<file path="src/rtl/guess_round_ctrl.sv">
// guess_round_ctrl
//   Runs one Mastermind guess round. It scores a submitted guess against the
//   secret code and then sends a one-cycle command to the turn counter.
//   The scoring is serial:
//     - EXACT walks the pegs one per cycle. It counts black pegs and builds
//       per-colour histograms for the secret and for the guess.
//     - COLOR walks the colours one per cycle. It sums min(hs, hg) into the
//       total number of colour matches.
//     - ISSUE presents the command and the result for one cycle.
//
// Ports
//   i_clk, i_resetn        clock; synchronous active-low reset
//   i_secret, i_guess      codes; peg i = bits [i*COLOR_W +: COLOR_W]
//   i_submit               submit level; rising edge starts a round
//   i_current_turn         turn number from the turn counter (0 = not started)
//   i_game_over            0 = playing, 1 = lose, 2 = win
//   o_turn_cmd             2'b10 = win, 2'b01 = next turn, 2'b00 = hold
//   o_black, o_white       score of the last completed round
//   o_result_valid         one-cycle pulse while o_black/o_white are fresh (ISSUE)
//   o_busy                 round in progress (EXACT, COLOR, ISSUE)
//   o_state                debug view of the FSM state
//
// Handshake: there is no back-pressure. A submit rise is taken only in IDLE
// when the game is playing and the turn is non-zero. Any other rise is
// dropped, not queued. The command is valid for exactly the ISSUE cycle, and
// the consumer must take it on the clock edge that ends ISSUE.
module guess_round_ctrl #(
   parameter int PEGS    = 4,
   parameter int COLOR_W = 3
) (
   input  logic                        i_clk,
   input  logic                        i_resetn,
   input  logic [PEGS*COLOR_W-1:0]     i_secret,
   input  logic [PEGS*COLOR_W-1:0]     i_guess,
   input  logic                        i_submit,
   input  logic [3:0]                  i_current_turn,
   input  logic [1:0]                  i_game_over,
   output logic [1:0]                  o_turn_cmd,
   output logic [$clog2(PEGS+1)-1:0]   o_black,
   output logic [$clog2(PEGS+1)-1:0]   o_white,
   output logic                        o_result_valid,
   output logic                        o_busy,
   output logic [1:0]                  o_state
);

   localparam int NCOL  = 2 ** COLOR_W;
   localparam int CW    = $clog2(PEGS + 1);
   localparam int CNT_W = $clog2((PEGS > NCOL) ? PEGS : NCOL);

   typedef enum logic [1:0] {
      S_IDLE  = 2'd0,
      S_EXACT = 2'd1,
      S_COLOR = 2'd2,
      S_ISSUE = 2'd3
   } state_t;

   state_t                    r_state;
   state_t                    w_next;
   logic                      r_submit_q;
   logic [PEGS*COLOR_W-1:0]   r_sec_sh;
   logic [PEGS*COLOR_W-1:0]   r_gue_sh;
   logic [CNT_W-1:0]          r_cnt;
   logic [CW-1:0]             r_black_acc;
   logic [CW-1:0]             r_tot_acc;
   logic [CW-1:0]             r_hs [NCOL];
   logic [CW-1:0]             r_hg [NCOL];
   logic [CW-1:0]             r_black;
   logic [CW-1:0]             r_white;

   logic                      w_sub_rise;
   logic                      w_accept;
   logic                      w_last;
   logic [COLOR_W-1:0]        w_sp;
   logic [COLOR_W-1:0]        w_gp;
   logic [COLOR_W-1:0]        w_col;
   logic [CW-1:0]             w_min;
   logic [CW-1:0]             w_tot_next;

   assign w_sub_rise = i_submit & ~r_submit_q;
   assign w_accept   = w_sub_rise && (i_game_over == 2'd0) && (i_current_turn != 4'd0);

   // The latched codes are shifted right one peg per EXACT cycle, so the
   // current peg is always in the low bits. No variable part-select is needed.
   assign w_sp       = r_sec_sh[COLOR_W-1:0];
   assign w_gp       = r_gue_sh[COLOR_W-1:0];
   assign w_col      = r_cnt[COLOR_W-1:0];
   assign w_min      = (r_hs[w_col] < r_hg[w_col]) ? r_hs[w_col] : r_hg[w_col];
   assign w_tot_next = r_tot_acc + w_min;
   assign w_last     = (r_state == S_EXACT) ? (r_cnt == CNT_W'(PEGS - 1))
                                            : (r_cnt == CNT_W'(NCOL - 1));

   // State register
   always_ff @(posedge i_clk) begin
      if (!i_resetn) r_state <= S_IDLE;
      else           r_state <= w_next;
   end

   // Next state and Moore outputs
   always_comb begin
      w_next         = r_state;
      o_turn_cmd     = 2'b00;
      o_result_valid = 1'b0;
      o_busy         = 1'b0;
      case (r_state)
         S_IDLE: begin
            if (w_accept) w_next = S_EXACT;
         end
         S_EXACT: begin
            o_busy = 1'b1;
            if (w_last) w_next = S_COLOR;
         end
         S_COLOR: begin
            o_busy = 1'b1;
            if (w_last) w_next = S_ISSUE;
         end
         S_ISSUE: begin
            o_busy         = 1'b1;
            o_result_valid = 1'b1;
            o_turn_cmd     = (r_black_acc == CW'(PEGS)) ? 2'b10 : 2'b01;
            w_next         = S_IDLE;
         end
         default: w_next = S_IDLE;
      endcase
   end

   // Scoring datapath
   always_ff @(posedge i_clk) begin
      if (!i_resetn) begin
         r_submit_q  <= 1'b0;
         r_sec_sh    <= '0;
         r_gue_sh    <= '0;
         r_cnt       <= '0;
         r_black_acc <= '0;
         r_tot_acc   <= '0;
         r_black     <= '0;
         r_white     <= '0;
         for (int c = 0; c < NCOL; c++) begin
            r_hs[c] <= '0;
            r_hg[c] <= '0;
         end
      end else begin
         r_submit_q <= i_submit;
         case (r_state)
            S_IDLE: begin
               if (w_accept) begin
                  r_sec_sh    <= i_secret;
                  r_gue_sh    <= i_guess;
                  r_cnt       <= '0;
                  r_black_acc <= '0;
                  r_tot_acc   <= '0;
                  for (int c = 0; c < NCOL; c++) begin
                     r_hs[c] <= '0;
                     r_hg[c] <= '0;
                  end
               end
            end
            S_EXACT: begin
               if (w_sp == w_gp) r_black_acc <= r_black_acc + CW'(1);
               // Two separate arrays, so the updates cannot collide even when
               // w_sp equals w_gp.
               r_hs[w_sp] <= r_hs[w_sp] + CW'(1);
               r_hg[w_gp] <= r_hg[w_gp] + CW'(1);
               r_sec_sh   <= r_sec_sh >> COLOR_W;
               r_gue_sh   <= r_gue_sh >> COLOR_W;
               r_cnt      <= w_last ? '0 : r_cnt + CNT_W'(1);
            end
            S_COLOR: begin
               r_tot_acc <= w_tot_next;
               r_cnt     <= w_last ? '0 : r_cnt + CNT_W'(1);
               // Publish the score as ISSUE begins. The total colour count
               // always covers the exact matches, so the subtraction cannot
               // go negative.
               if (w_last) begin
                  r_black <= r_black_acc;
                  r_white <= w_tot_next - r_black_acc;
               end
            end
            default: ;
         endcase
      end
   end

   assign o_black = r_black;
   assign o_white = r_white;
   assign o_state = r_state;

endmodule

</file>
<file path="config.mk">
export PLATFORM = asap7
export DESIGN_NAME = guess_round_ctrl
export DESIGN_NICKNAME = d
export VERILOG_FILES = /design/src/rtl/guess_round_ctrl.sv
export SDC_FILE = /design/constraint.sdc
export NUM_CORES = 1
export LEC_CHECK = 0
export BUFFER_PORTS_ARGS = -buffer_cell BUFx2_ASAP7_75t_R
export CAP_MARGIN = 10
export CORE_ASPECT_RATIO = 1.1
export CORE_MARGIN = 0.75
export CORE_UTILIZATION = 30
export CORNER = BC
export CTS_BUF_LIST = BUFx4_ASAP7_75t_R BUFx8_ASAP7_75t_R
export DETAILED_ROUTE_END_ITERATION = 16
export HOLD_SLACK_MARGIN = 2.0
export SKIP_CTS_REPAIR_TIMING = 1
export SYNTH_ARGS = -nofsm -noshare
export SYNTH_HDL_FRONTEND = slang
export SYNTH_SLANG_ARGS = --single-unit
</file>
<file path="constraint.sdc">
# times in ps, capacitances in fF
create_clock -name i_clk -period 430 [get_ports i_clk]
set_input_delay 43 -clock i_clk [delete_from_list [all_inputs] [get_ports i_clk]]
set_output_delay 43 -clock i_clk [all_outputs]
set_load 10 [all_outputs]
</file>
==> metrics, run 1 <==
dpl hpwl 1.274 mm; Final #Nets roughly 720; DR DRC count 0; synth top area cells DFFHQNx1 (35%), OA211x2 (9.9%), NAND2x1 (8.3%), OR3x1 (7.9%), OAI21x1 (7.1%); Worst VDD drop about 3.3 mV; Worst setup SP type flip-flop; grt total ovfl 0; fin. max-slew vios 0; FMAX 2544 MHz; DR vias 5849; M4 WL 98 um; routability cong. approximately 0.57; area leader, netlist DFFHQNx1; CTS Buf Count 9; Post-Syn Area ~83 sq um; Routed M2 length 746 um; HP Class primary input to flip-flop; Synthesized Nets slightly above 700; CTS tree done; Clock transition at path regs approximately 26 ps; asr flop ratio synth 0; IO Pins 45; setup TNS 0 ps; insertion delay to the later sink of the worst-skew pair 52 ps; final hold violation count 0; final worst slack 36.91 ps; register area share after synthesis 0.3459; Core Box Area ~270 sq um; worst clock skew 4.634 ps; max cap viols 0; Synth Area per Inst 0.1244 sq um; Cell variety after synth 32; Die H 18.99 um; P_leak 55.76 nW; Area Growth Syn to Fin 6.742%; main flop type after synthesis DFFHQNx1; Synth Instances ~670; ratio of cells with drive above 1 in the final layout 0.2890; total power 1.020 mW; I/O Buffers between 40 and 50; drt via density 7.133; CP arrival around 440 ps; Site Rows 64; clock root buffer master BUFx4; Die ar. 330.6 sq um; Worst setup EP type flip-flop; ANT nets after route 0; # diodes 0; status finished, final reports clean; number of synthesized register bits just under 100; pin count of the biggest net entering global routing 49; vias in the first global route roughly 5.2k; drt initial violations 192; wire per inst 2.109 um; clock buffer depth 2; hold_ws 13.64 ps; Starting Density 0.3043; Die Width between 15 and 20 um; utilization after layout 0.3248; Worst Max-Slew Pin Slew 210.9 ps; filler cell count 1311; CTS H-Tree Depth 3; Synth top area share 0.3459; routed wire length 1.729 mm; Yosys warnings 1; worst setup path class flip-flop to flip-flop; total global-route track usage 0.06376; PwrDens 11450 mW/mm^2; commonest non-fill, non-tap cell in the layout DFFHQNx1; first-pass GRT wire length 2.700 mm; max layer used M5; Required @ worst endpoint between 400 and 500 ps; Min Clock Period, post-route 393.1 ps; HP Start i_secret[10]; Final period util 0.9142; Worst slew margin 0.3408; Final setup viols 0; critical-path maximum fanout 48; RSZ-0062 raised after global routing no; DRT Pass-1 Iters 4; Place WS 37.59 ps; commonest cells after routing, fill and taps aside DFFHQNx1 (99), NAND2x1 (79), OR3x1 (75), OA211x2 (71), INVx1 (62); M3 WL post-DR 860 um; CTS sink cnt approximately 100
## power by group
group          internal, mW  leakage (nW)  switching, mW
clock                0.0642          1.26          0.139
combinational         0.165          38.2          0.214
sequential            0.391          16.3         0.0478
## sequential cells by signal (all words and copies together), names as in the netlist, named ones only
name,count
r_hg,24
r_hs,24
r_gue_sh,12
r_sec_sh,12
o_black,3
o_white,3
r_black_acc,3
r_cnt,3
r_tot_acc,3
o_state,2
r_submit_q,1
## kinds of logic (layout without fill, tap and decap cells)
| family | Yosys count | count (layout) | share of synthesized area |
|---|---|---|---|
| simple gates | 256 | 256 | 0.2714 |
| xor+xnor | 12 | 12 | 0.02306 |
| flops | 99 | 99 | 0.3459 |
| compound gates | 194 | 194 | 0.2741 |
| fa+ha+maj | 3 | 3 | 0.006463 |
| buf+inv | 107 | 128 | 0.07913 |
## final cells by class
class / count / area [sq um] / share of cell area
well taps: 128 / 3.732 / 0.04189
clock buffers: 9 / 0.9185 / 0.01031
repair buffers: 50 / 3.776 / 0.04238
multi-input cells: 465 / 48.00 / 0.5387
flip-flops and latches: 99 / 28.87 / 0.3240
inverters: 62 / 2.712 / 0.03044
clock inverters: 7 / 1.094 / 0.01227
## final timing paths
path	endpoint	slack (ps)	cells after the start
worst min-delay path	r_sec_sh[10]$_SDFFE_PN0P_	14	3
worst max-delay path	o_white[2]$_SDFFE_PN0P_	37	13
worst min register to register	r_hs[2][2]$_SDFFCE_PN0P_	43	2
worst max register to register	o_white[2]$_SDFFE_PN0P_	37	13
## worst max-delay path, stage by stage, from the launching register on
cell	delay, ps
DFFHQNx1	42
BUFx6f	31
NAND2x1	9
OA211x2	29
AO211x2	21
OA211x2	33
AO221x1	24
OR3x1	26
NAND2x1	14
FAx1	56
FAx1	29
XNOR2x2	29
XNOR2x2	20
OA211x2	18
## Yosys cell counts (all sizes together) (9+ instances only)
cell	instances
INV	62
NOR2	27
AND2	27
OA211	71
AND3	27
NAND2	79
XNOR2	12
OAI21	51
OR4	9
AO21	30
BUF	45
OR3	75
OA21	13
DFFHQN	99
## routing by layer
metal  vias to the layer above  track usage
M3                         235       0.1274
M2                        3228       0.1529
M1                        2368            -
M7                           -            0
M6                           0            0
M4                          18      0.01496
M5                           0      0.01401
## stage by stage
stage | instances | instance area (sq um)
5_1_grt | 820 | 89.10
3_5_place_dp | 803 | 87.01
2_1_floorplan | 671 | 83.47
6_report | 820 | 89.10
4_1_cts | 819 | 89.03
3_3_place_gp | 803 | 87.01
No activity file was read; power rests on OpenSTA's default activity.
==> inputs of run 2 (changes only) <==
- BUFFER_PORTS_ARGS: -buffer_cell BUFx2_ASAP7_75t_R -> -buffer_cell BUFx3_ASAP7_75t_R
- CTS_BUF_LIST: BUFx4_ASAP7_75t_R BUFx8_ASAP7_75t_R -> BUFx16f_ASAP7_75t_R
==> run 2 against run 1 <==
Via count increased by 0.36%. Fmax increased by 1.2%. Largest power group unchanged. Design area increased by 2.4%. Register-to-register slack improved by 5 ps. Die area unchanged. First-iteration DRC count increased by 2.6%. Combinational power about the same. Routed wire length increased by 0.69%.
==> metrics, run 2 (same netlist as run 1, synthesis figures left out) <==
total power 1.190 mW (+17%); final hold violation count 0 (unchanged); # diodes 0 (unchanged); grt total ovfl 0 (unchanged); PwrDens 13040 mW/mm^2 (+14%); pin count of the biggest net entering global routing 49 (unchanged); Worst setup EP type flip-flop; FMAX 2574 MHz (+1.2%); commonest cells after routing, fill and taps aside DFFHQNx1 (99), NAND2x1 (79), OR3x1 (75), OA211x2 (71), INVx1 (63); Die Width 17.40 um (unchanged); CTS sink cnt 99 (unchanged); vias in the first global route 5315 (+1.5%); ANT nets after route 0 (unchanged); Worst setup SP type flip-flop; CP arrival 418 ps (-22 ps); commonest non-fill, non-tap cell in the layout DFFHQNx1; Buf/Inv on CP 1 (unchanged); Final period util 0.9036 (-0.01054); status finished, final reports clean; biggest regs r_hg (24), r_hs (24); Worst Max-Slew Pin Slew 208.2 ps (-2.769 ps); Slowest Stage Delay on Critical Path 54 ps (-2 ps); Placement Cell Area 87.60 sq um (+0.67%); Pint 0.7800 mW (+26%); depth of the worst hold-timing path 2 (-1); fin. max-slew vios 0 (unchanged); Final setup viols 0 (unchanged); ratio of cells with drive above 1 in the final layout 0.2865 (-0.002476); non-filler cells, final 819 (-0.12%); WP depth 13 (unchanged); HP Class primary input to flip-flop; Design Area, Final 91.26 sq um (+2.4%); DRT Pass-1 Iters 5 (+1); insertion delay to the later sink of the worst-skew pair 40 ps (-12 ps); clock buffer depth 2 (unchanged); clock group share of total power 0.308 (+0.109); Die H 18.99 um (unchanged); drt via density 7.167 (+0.48%); Starting Density 0.3043 (unchanged); crit path cell chain BUFx3 -> NAND2x1 -> OA211x2 -> OR3x1 -> OA211x2 -> OA21x2 -> OR3x1 -> NAND2x1 -> FAx1 -> FAx1 -> XNOR2x2 -> XNOR2x2 -> OA211x2; max cap viols 0 (unchanged); combinational fraction of design power 0.320 (-0.051); wire per inst 2.126 um (+0.82%); CTS tree done; worst clock skew 4.175 ps (-0.4588 ps); P_leak 59.06 nW (+5.9%); Die ar. 330.6 sq um (unchanged); CTS H-Tree Depth 3 (unchanged); Reg2Reg Setup Slack 41 ps (+5 ps); Area Growth Syn to Fin 9.327%; dpl hpwl 1.284 mm (+0.81%); reg2reg path depth 13 (unchanged); drt initial violations 197 (+2.6%); critical-path maximum fanout 24 (-50%); dpl cells 803 (unchanged); IO Pins 45 (unchanged); Final #Nets 721 (-0.14%); P_sw 0.4098 mW (+2.2%); Worst VDD drop 3.714 mV (+13%); first-pass GRT wire length 2.731 mm (+1.1%); Clock transition at path regs 12 ps (-14 ps); Seq pwr share 0.372 (-0.058); top cell family by delay on the critical path compound AO/OA/AOI/OAI gates; DR DRC count 0 (unchanged); CTS Buf Count 9 (unchanged); Worst slew margin 0.3495 (+0.008652); total global-route track usage 0.06512 (+0.001356); DR vias 5870 (+0.36%); Core Box Area 274.3 sq um (unchanged); Required @ worst endpoint 459 ps (-17 ps); CP dominant cell by count OA211x2; worst setup path class flip-flop to flip-flop; routability cong. 0.5764 (+1.2%); switching share of total power 0.3444 (-0.04833); I/O Buffers 44 (unchanged); clock root buffer master BUFx16f; routed wire length 1.741 mm (+0.69%); setup TNS 0 ps (unchanged); Min Clock Period, post-route 388.6 ps (-4.532 ps); Slowest-stage cell, CP FAx1; RSZ-0062 raised after global routing no; Site Rows 64 (unchanged)
==> run 2: cell types whose count changed in the layout (fill, tap and decap cells not counted), moves of 2 or more <==
| cell | delta |
|---|---|
| BUFx2 | -45 |
| BUFx3 | +45 |
| BUFx16f | +10 |
| BUFx4 | -9 |
| INVx6 | -2 |
==> run 2: cell type report <==
| class | instances | area (sq um) |
|---|---|---|
| tap | 128 | 3.732 |
| inverter | 62 | 2.712 |
| timing repair buffer | 49 | 4.287 |
| clock buffer | 10 | 3.208 |
| sequential | 99 | 28.87 |
| clock inverter | 6 | 0.4520 |
| multi-input combinational | 465 | 48.00 |
| fill | 1267 | 183.1 |
==> run 2: metal layers <==
layer  up-vias  global-route usage  share of wire  routed length, um
M1        2366                   -              -                  -
M6           0                   0              0                  0
M3         253              0.1297           0.49                858
M2        3226              0.1550           0.43                751
M7           -                   0              0                  0
M4          25             0.01805          0.061                107
M5           0             0.01328          0.014                 24
==> run 2: path summary, 6_finish.rpt <==
check	from	to
setup / recovery	flip-flop	o_white[2]$_SDFFE_PN0P_
hold / removal	i_submit	r_submit_q$_SDFF_PN0_
setup reg to reg	flip-flop	o_white[2]$_SDFFE_PN0P_
hold reg to reg	r_hs[5][1]$_SDFFCE_PN0P_	r_hs[5][1]$_SDFFCE_PN0P_
==> run 2: power by group through the flow <==
stage                     Clock [mW]  Sequential, mW  Combinational [mW]
after floorplan                    0           0.424               0.378
after global placement             0           0.453               0.380
after detailed placement           0           0.453               0.380
after CTS                      0.371           0.443               0.381
after global routing           0.380           0.445               0.398
final                          0.366           0.443               0.380
==> run 2: metrics by stage <==
step	worst slack (ps)	utilization	hold slack, ps
6_report	41.44	0.3326	14.96
5_1_grt	30.84	0.3326	14.83
2_1_floorplan	61.29	-	41.77
3_5_place_dp	39.87	0.3193	42.58
3_3_place_gp	40.91	0.3193	42.45
4_1_cts	43.23	0.3326	12.45
==> inputs of run 3 (changes only) <==
- PLACE_DENSITY: unset -> 0.59
==> run 3 against run 2 <==
Die area stayed put. Fmax increased by 0.36%. Flip-flop and latch count unchanged. Routed wire length shrank 1.7%. Largest power group unchanged.
==> metrics, run 3 (same netlist as run 1, synthesis figures left out) <==
grt total ovfl 0 (unchanged); worst setup path class flip-flop to flip-flop; M3 Use GR 0.1264 (-0.003347); Core Box Area 274.3 sq um (unchanged); Die Width 17.40 um (unchanged); Design Area, Final 92.38 sq um (+1.2%); PwrDens 13470 mW/mm^2 (+3.3%); FMAX 2583 MHz (+0.36%); # diodes 0 (unchanged); clock root buffer master BUFx16f; r2r endpoint o_white[2]$_SDFFE_PN0P_; vias in the first global route 5369 (+1.0%); HP Class primary input to flip-flop; DR vias 5917 (+0.80%); biggest regs r_hg (24), r_hs (24); most used routing layer M2; Worst slew margin 0.5301 (+0.1806); CP dominant cell by count OA211x2; critical-path maximum fanout 24 (unchanged); total power 1.244 mW (+4.6%); Slowest Stage Delay on Critical Path 53 ps (about the same); worst clock skew 3.849 ps (-0.3262 ps); Die ar. 330.6 sq um (unchanged); IO Pins 45 (unchanged); Slowest-stage cell, CP FAx1; first-pass GRT wire length 2.687 mm (-1.6%); pin count of the biggest net entering global routing 49 (unchanged); Starting Density 0.3043 (unchanged); Worst setup EP type flip-flop; Routed M2 length 729 um (-2.9%); CTS tree done; Worst setup SP type flip-flop; CTS H-Tree Depth 3 (unchanged); CTS Buf Count 9 (unchanged); Required @ worst endpoint 460 ps (about the same); max cap viols 0 (unchanged); M3 WL post-DR 849 um (-1.0%); setup TNS 0 ps (unchanged); routed wire length 1.711 mm (-1.7%); drt via density 7.216 (+0.68%); RSZ-0062 raised after global routing no; wire per inst 2.087 um (-1.8%); Worst VDD drop 4.116 mV (+11%); CTS sink cnt 99 (unchanged); insertion delay to the later sink of the worst-skew pair 40 ps (about the same); routing usage on M2 0.1509 (-0.004112); top cell family by delay on the critical path compound AO/OA/AOI/OAI gates; Min Clock Period, post-route 387.2 ps (-1.396 ps); ratio of cells with drive above 1 in the final layout 0.2890 (+0.002476); Clock transition at path regs 11 ps (about the same); dpl hpwl 1.279 mm (-0.40%); I/O Buffers 44 (unchanged); Die H 18.99 um (unchanged); CP arrival 417 ps (about the same); DR DRC count 0 (unchanged); hold_ws 15.95 ps (+0.9957 ps); WP depth 13 (unchanged); routability cong. 0.5872 (+1.9%); fin. max-slew vios 0 (unchanged); DRT Pass-1 Iters 4 (-1); clock buffer depth 2 (unchanged); Buf/Inv on CP 1 (unchanged); Site Rows 64 (unchanged); commonest cells after routing, fill and taps aside DFFHQNx1 (99), NAND2x1 (79), OR3x1 (75), OA211x2 (71), INVx1 (62); M4 Use GR 0.01401 (-0.004037); Reg2Reg Setup Slack 43 ps (about the same); depth of the worst hold-timing path 2 (unchanged); total global-route track usage 0.06360 (-0.001518); M4 WL 93 um (-13%); ANT nets after route 0 (unchanged); Worst Max-Slew Pin Slew 150.4 ps (-57.81 ps); final hold violation count 0 (unchanged); Placement Cell Area 87.68 sq um (about the same); status finished, final reports clean; commonest non-fill, non-tap cell in the layout DFFHQNx1; P_leak 59.89 nW (+1.4%); drt initial violations 225 (+14%); Final #Nets 722 (+0.14%); crit path cell chain BUFx3 -> NAND2x1 -> OA211x2 -> OR3x1 -> OA211x2 -> OA21x2 -> OR3x1 -> NAND2x1 -> FAx1 -> FAx1 -> XNOR2x2 -> XNOR2x2 -> OA211x2; critical path endpoint o_white[2]$_SDFFE_PN0P_; Final setup viols 0 (unchanged); Area Growth Syn to Fin 10.67%; reg2reg path depth 13 (unchanged); Final period util 0.9004 (-0.003248)
## run 3: cell count changes in the layout (fill, tap and decap cells not counted)
| cell | before | now |
|---|---|---|
| CKINVDCx8 | 0 | 1 |
| INVx8 | 1 | 0 |
| INVx2 | 2 | 0 |
| INVx1 | 63 | 62 |
| BUFx3 | 49 | 50 |
| BUFx16f | 10 | 12 |
| CKINVDCx6p67 | 0 | 1 |
| INVx5 | 0 | 1 |
| INVx3 | 2 | 1 |
## run 3: metrics by stage
| step | util | cells | worst slack [ps] |
|---|---|---|---|
| floorplan | - | 671 | 61.29 |
| global placement | 0.3196 | 804 | 39.77 |
| detailed placement | 0.3196 | 804 | 37.05 |
| CTS | 0.3367 | 820 | 43.36 |
| global route | 0.3367 | 820 | 30.70 |
| finish | 0.3367 | 820 | 42.84 |
## run 3: per-layer routing
| metal | vias to the layer above | part of all wire |
|---|---|---|
| M4 | 34 | 0.054 |
| M3 | 240 | 0.50 |
| M1 | 2369 | - |
| M5 | 0 | 0.023 |
| M2 | 3274 | 0.43 |
| M7 | - | 0 |
| M6 | 0 | 0 |
## run 3: worst register-to-register path, stage by stage (launching register included)
cell and delay, ps:
DFFHQNx1 39, BUFx3 32, NAND2x1 13, OA211x2 28, OR3x1 27, OA211x2 33, OA21x2 19, OR3x1 24
NAND2x1 16, FAx1 54, FAx1 28, XNOR2x2 29, XNOR2x2 20, OA211x2 18
## run 3: worst min path at each step
stage	from	endpoint	slack, ps
after floorplan	r_hg[1][0]$_SDFFCE_PN0P_	r_hg[1][0]$_SDFFCE_PN0P_	42
after global placement	r_hg[3][1]$_SDFFCE_PN0P_	r_hg[3][1]$_SDFFCE_PN0P_	43
after detailed placement	r_hg[3][0]$_SDFFCE_PN0P_	r_hg[3][0]$_SDFFCE_PN0P_	43
after CTS	i_submit	r_submit_q$_SDFF_PN0_	12
after global routing	i_submit	r_submit_q$_SDFF_PN0_	14
final	i_submit	r_submit_q$_SDFF_PN0_	16
## run 3: cell type report
type | instances | area, sq um
well taps | 128 | 3.732
clock buffers | 12 | 3.849
flip-flops and latches | 99 | 28.87
inverters | 62 | 2.712
fillers | 1264 | 182.0
repair buffers | 50 | 4.374
multi-input cells | 465 | 48.00
clock inverters | 4 | 0.8456
## run 3: report_power, final
group	internal, mW	switching (mW)
registers	0.394	0.0476
clock network	0.261	0.161
logic	0.166	0.215
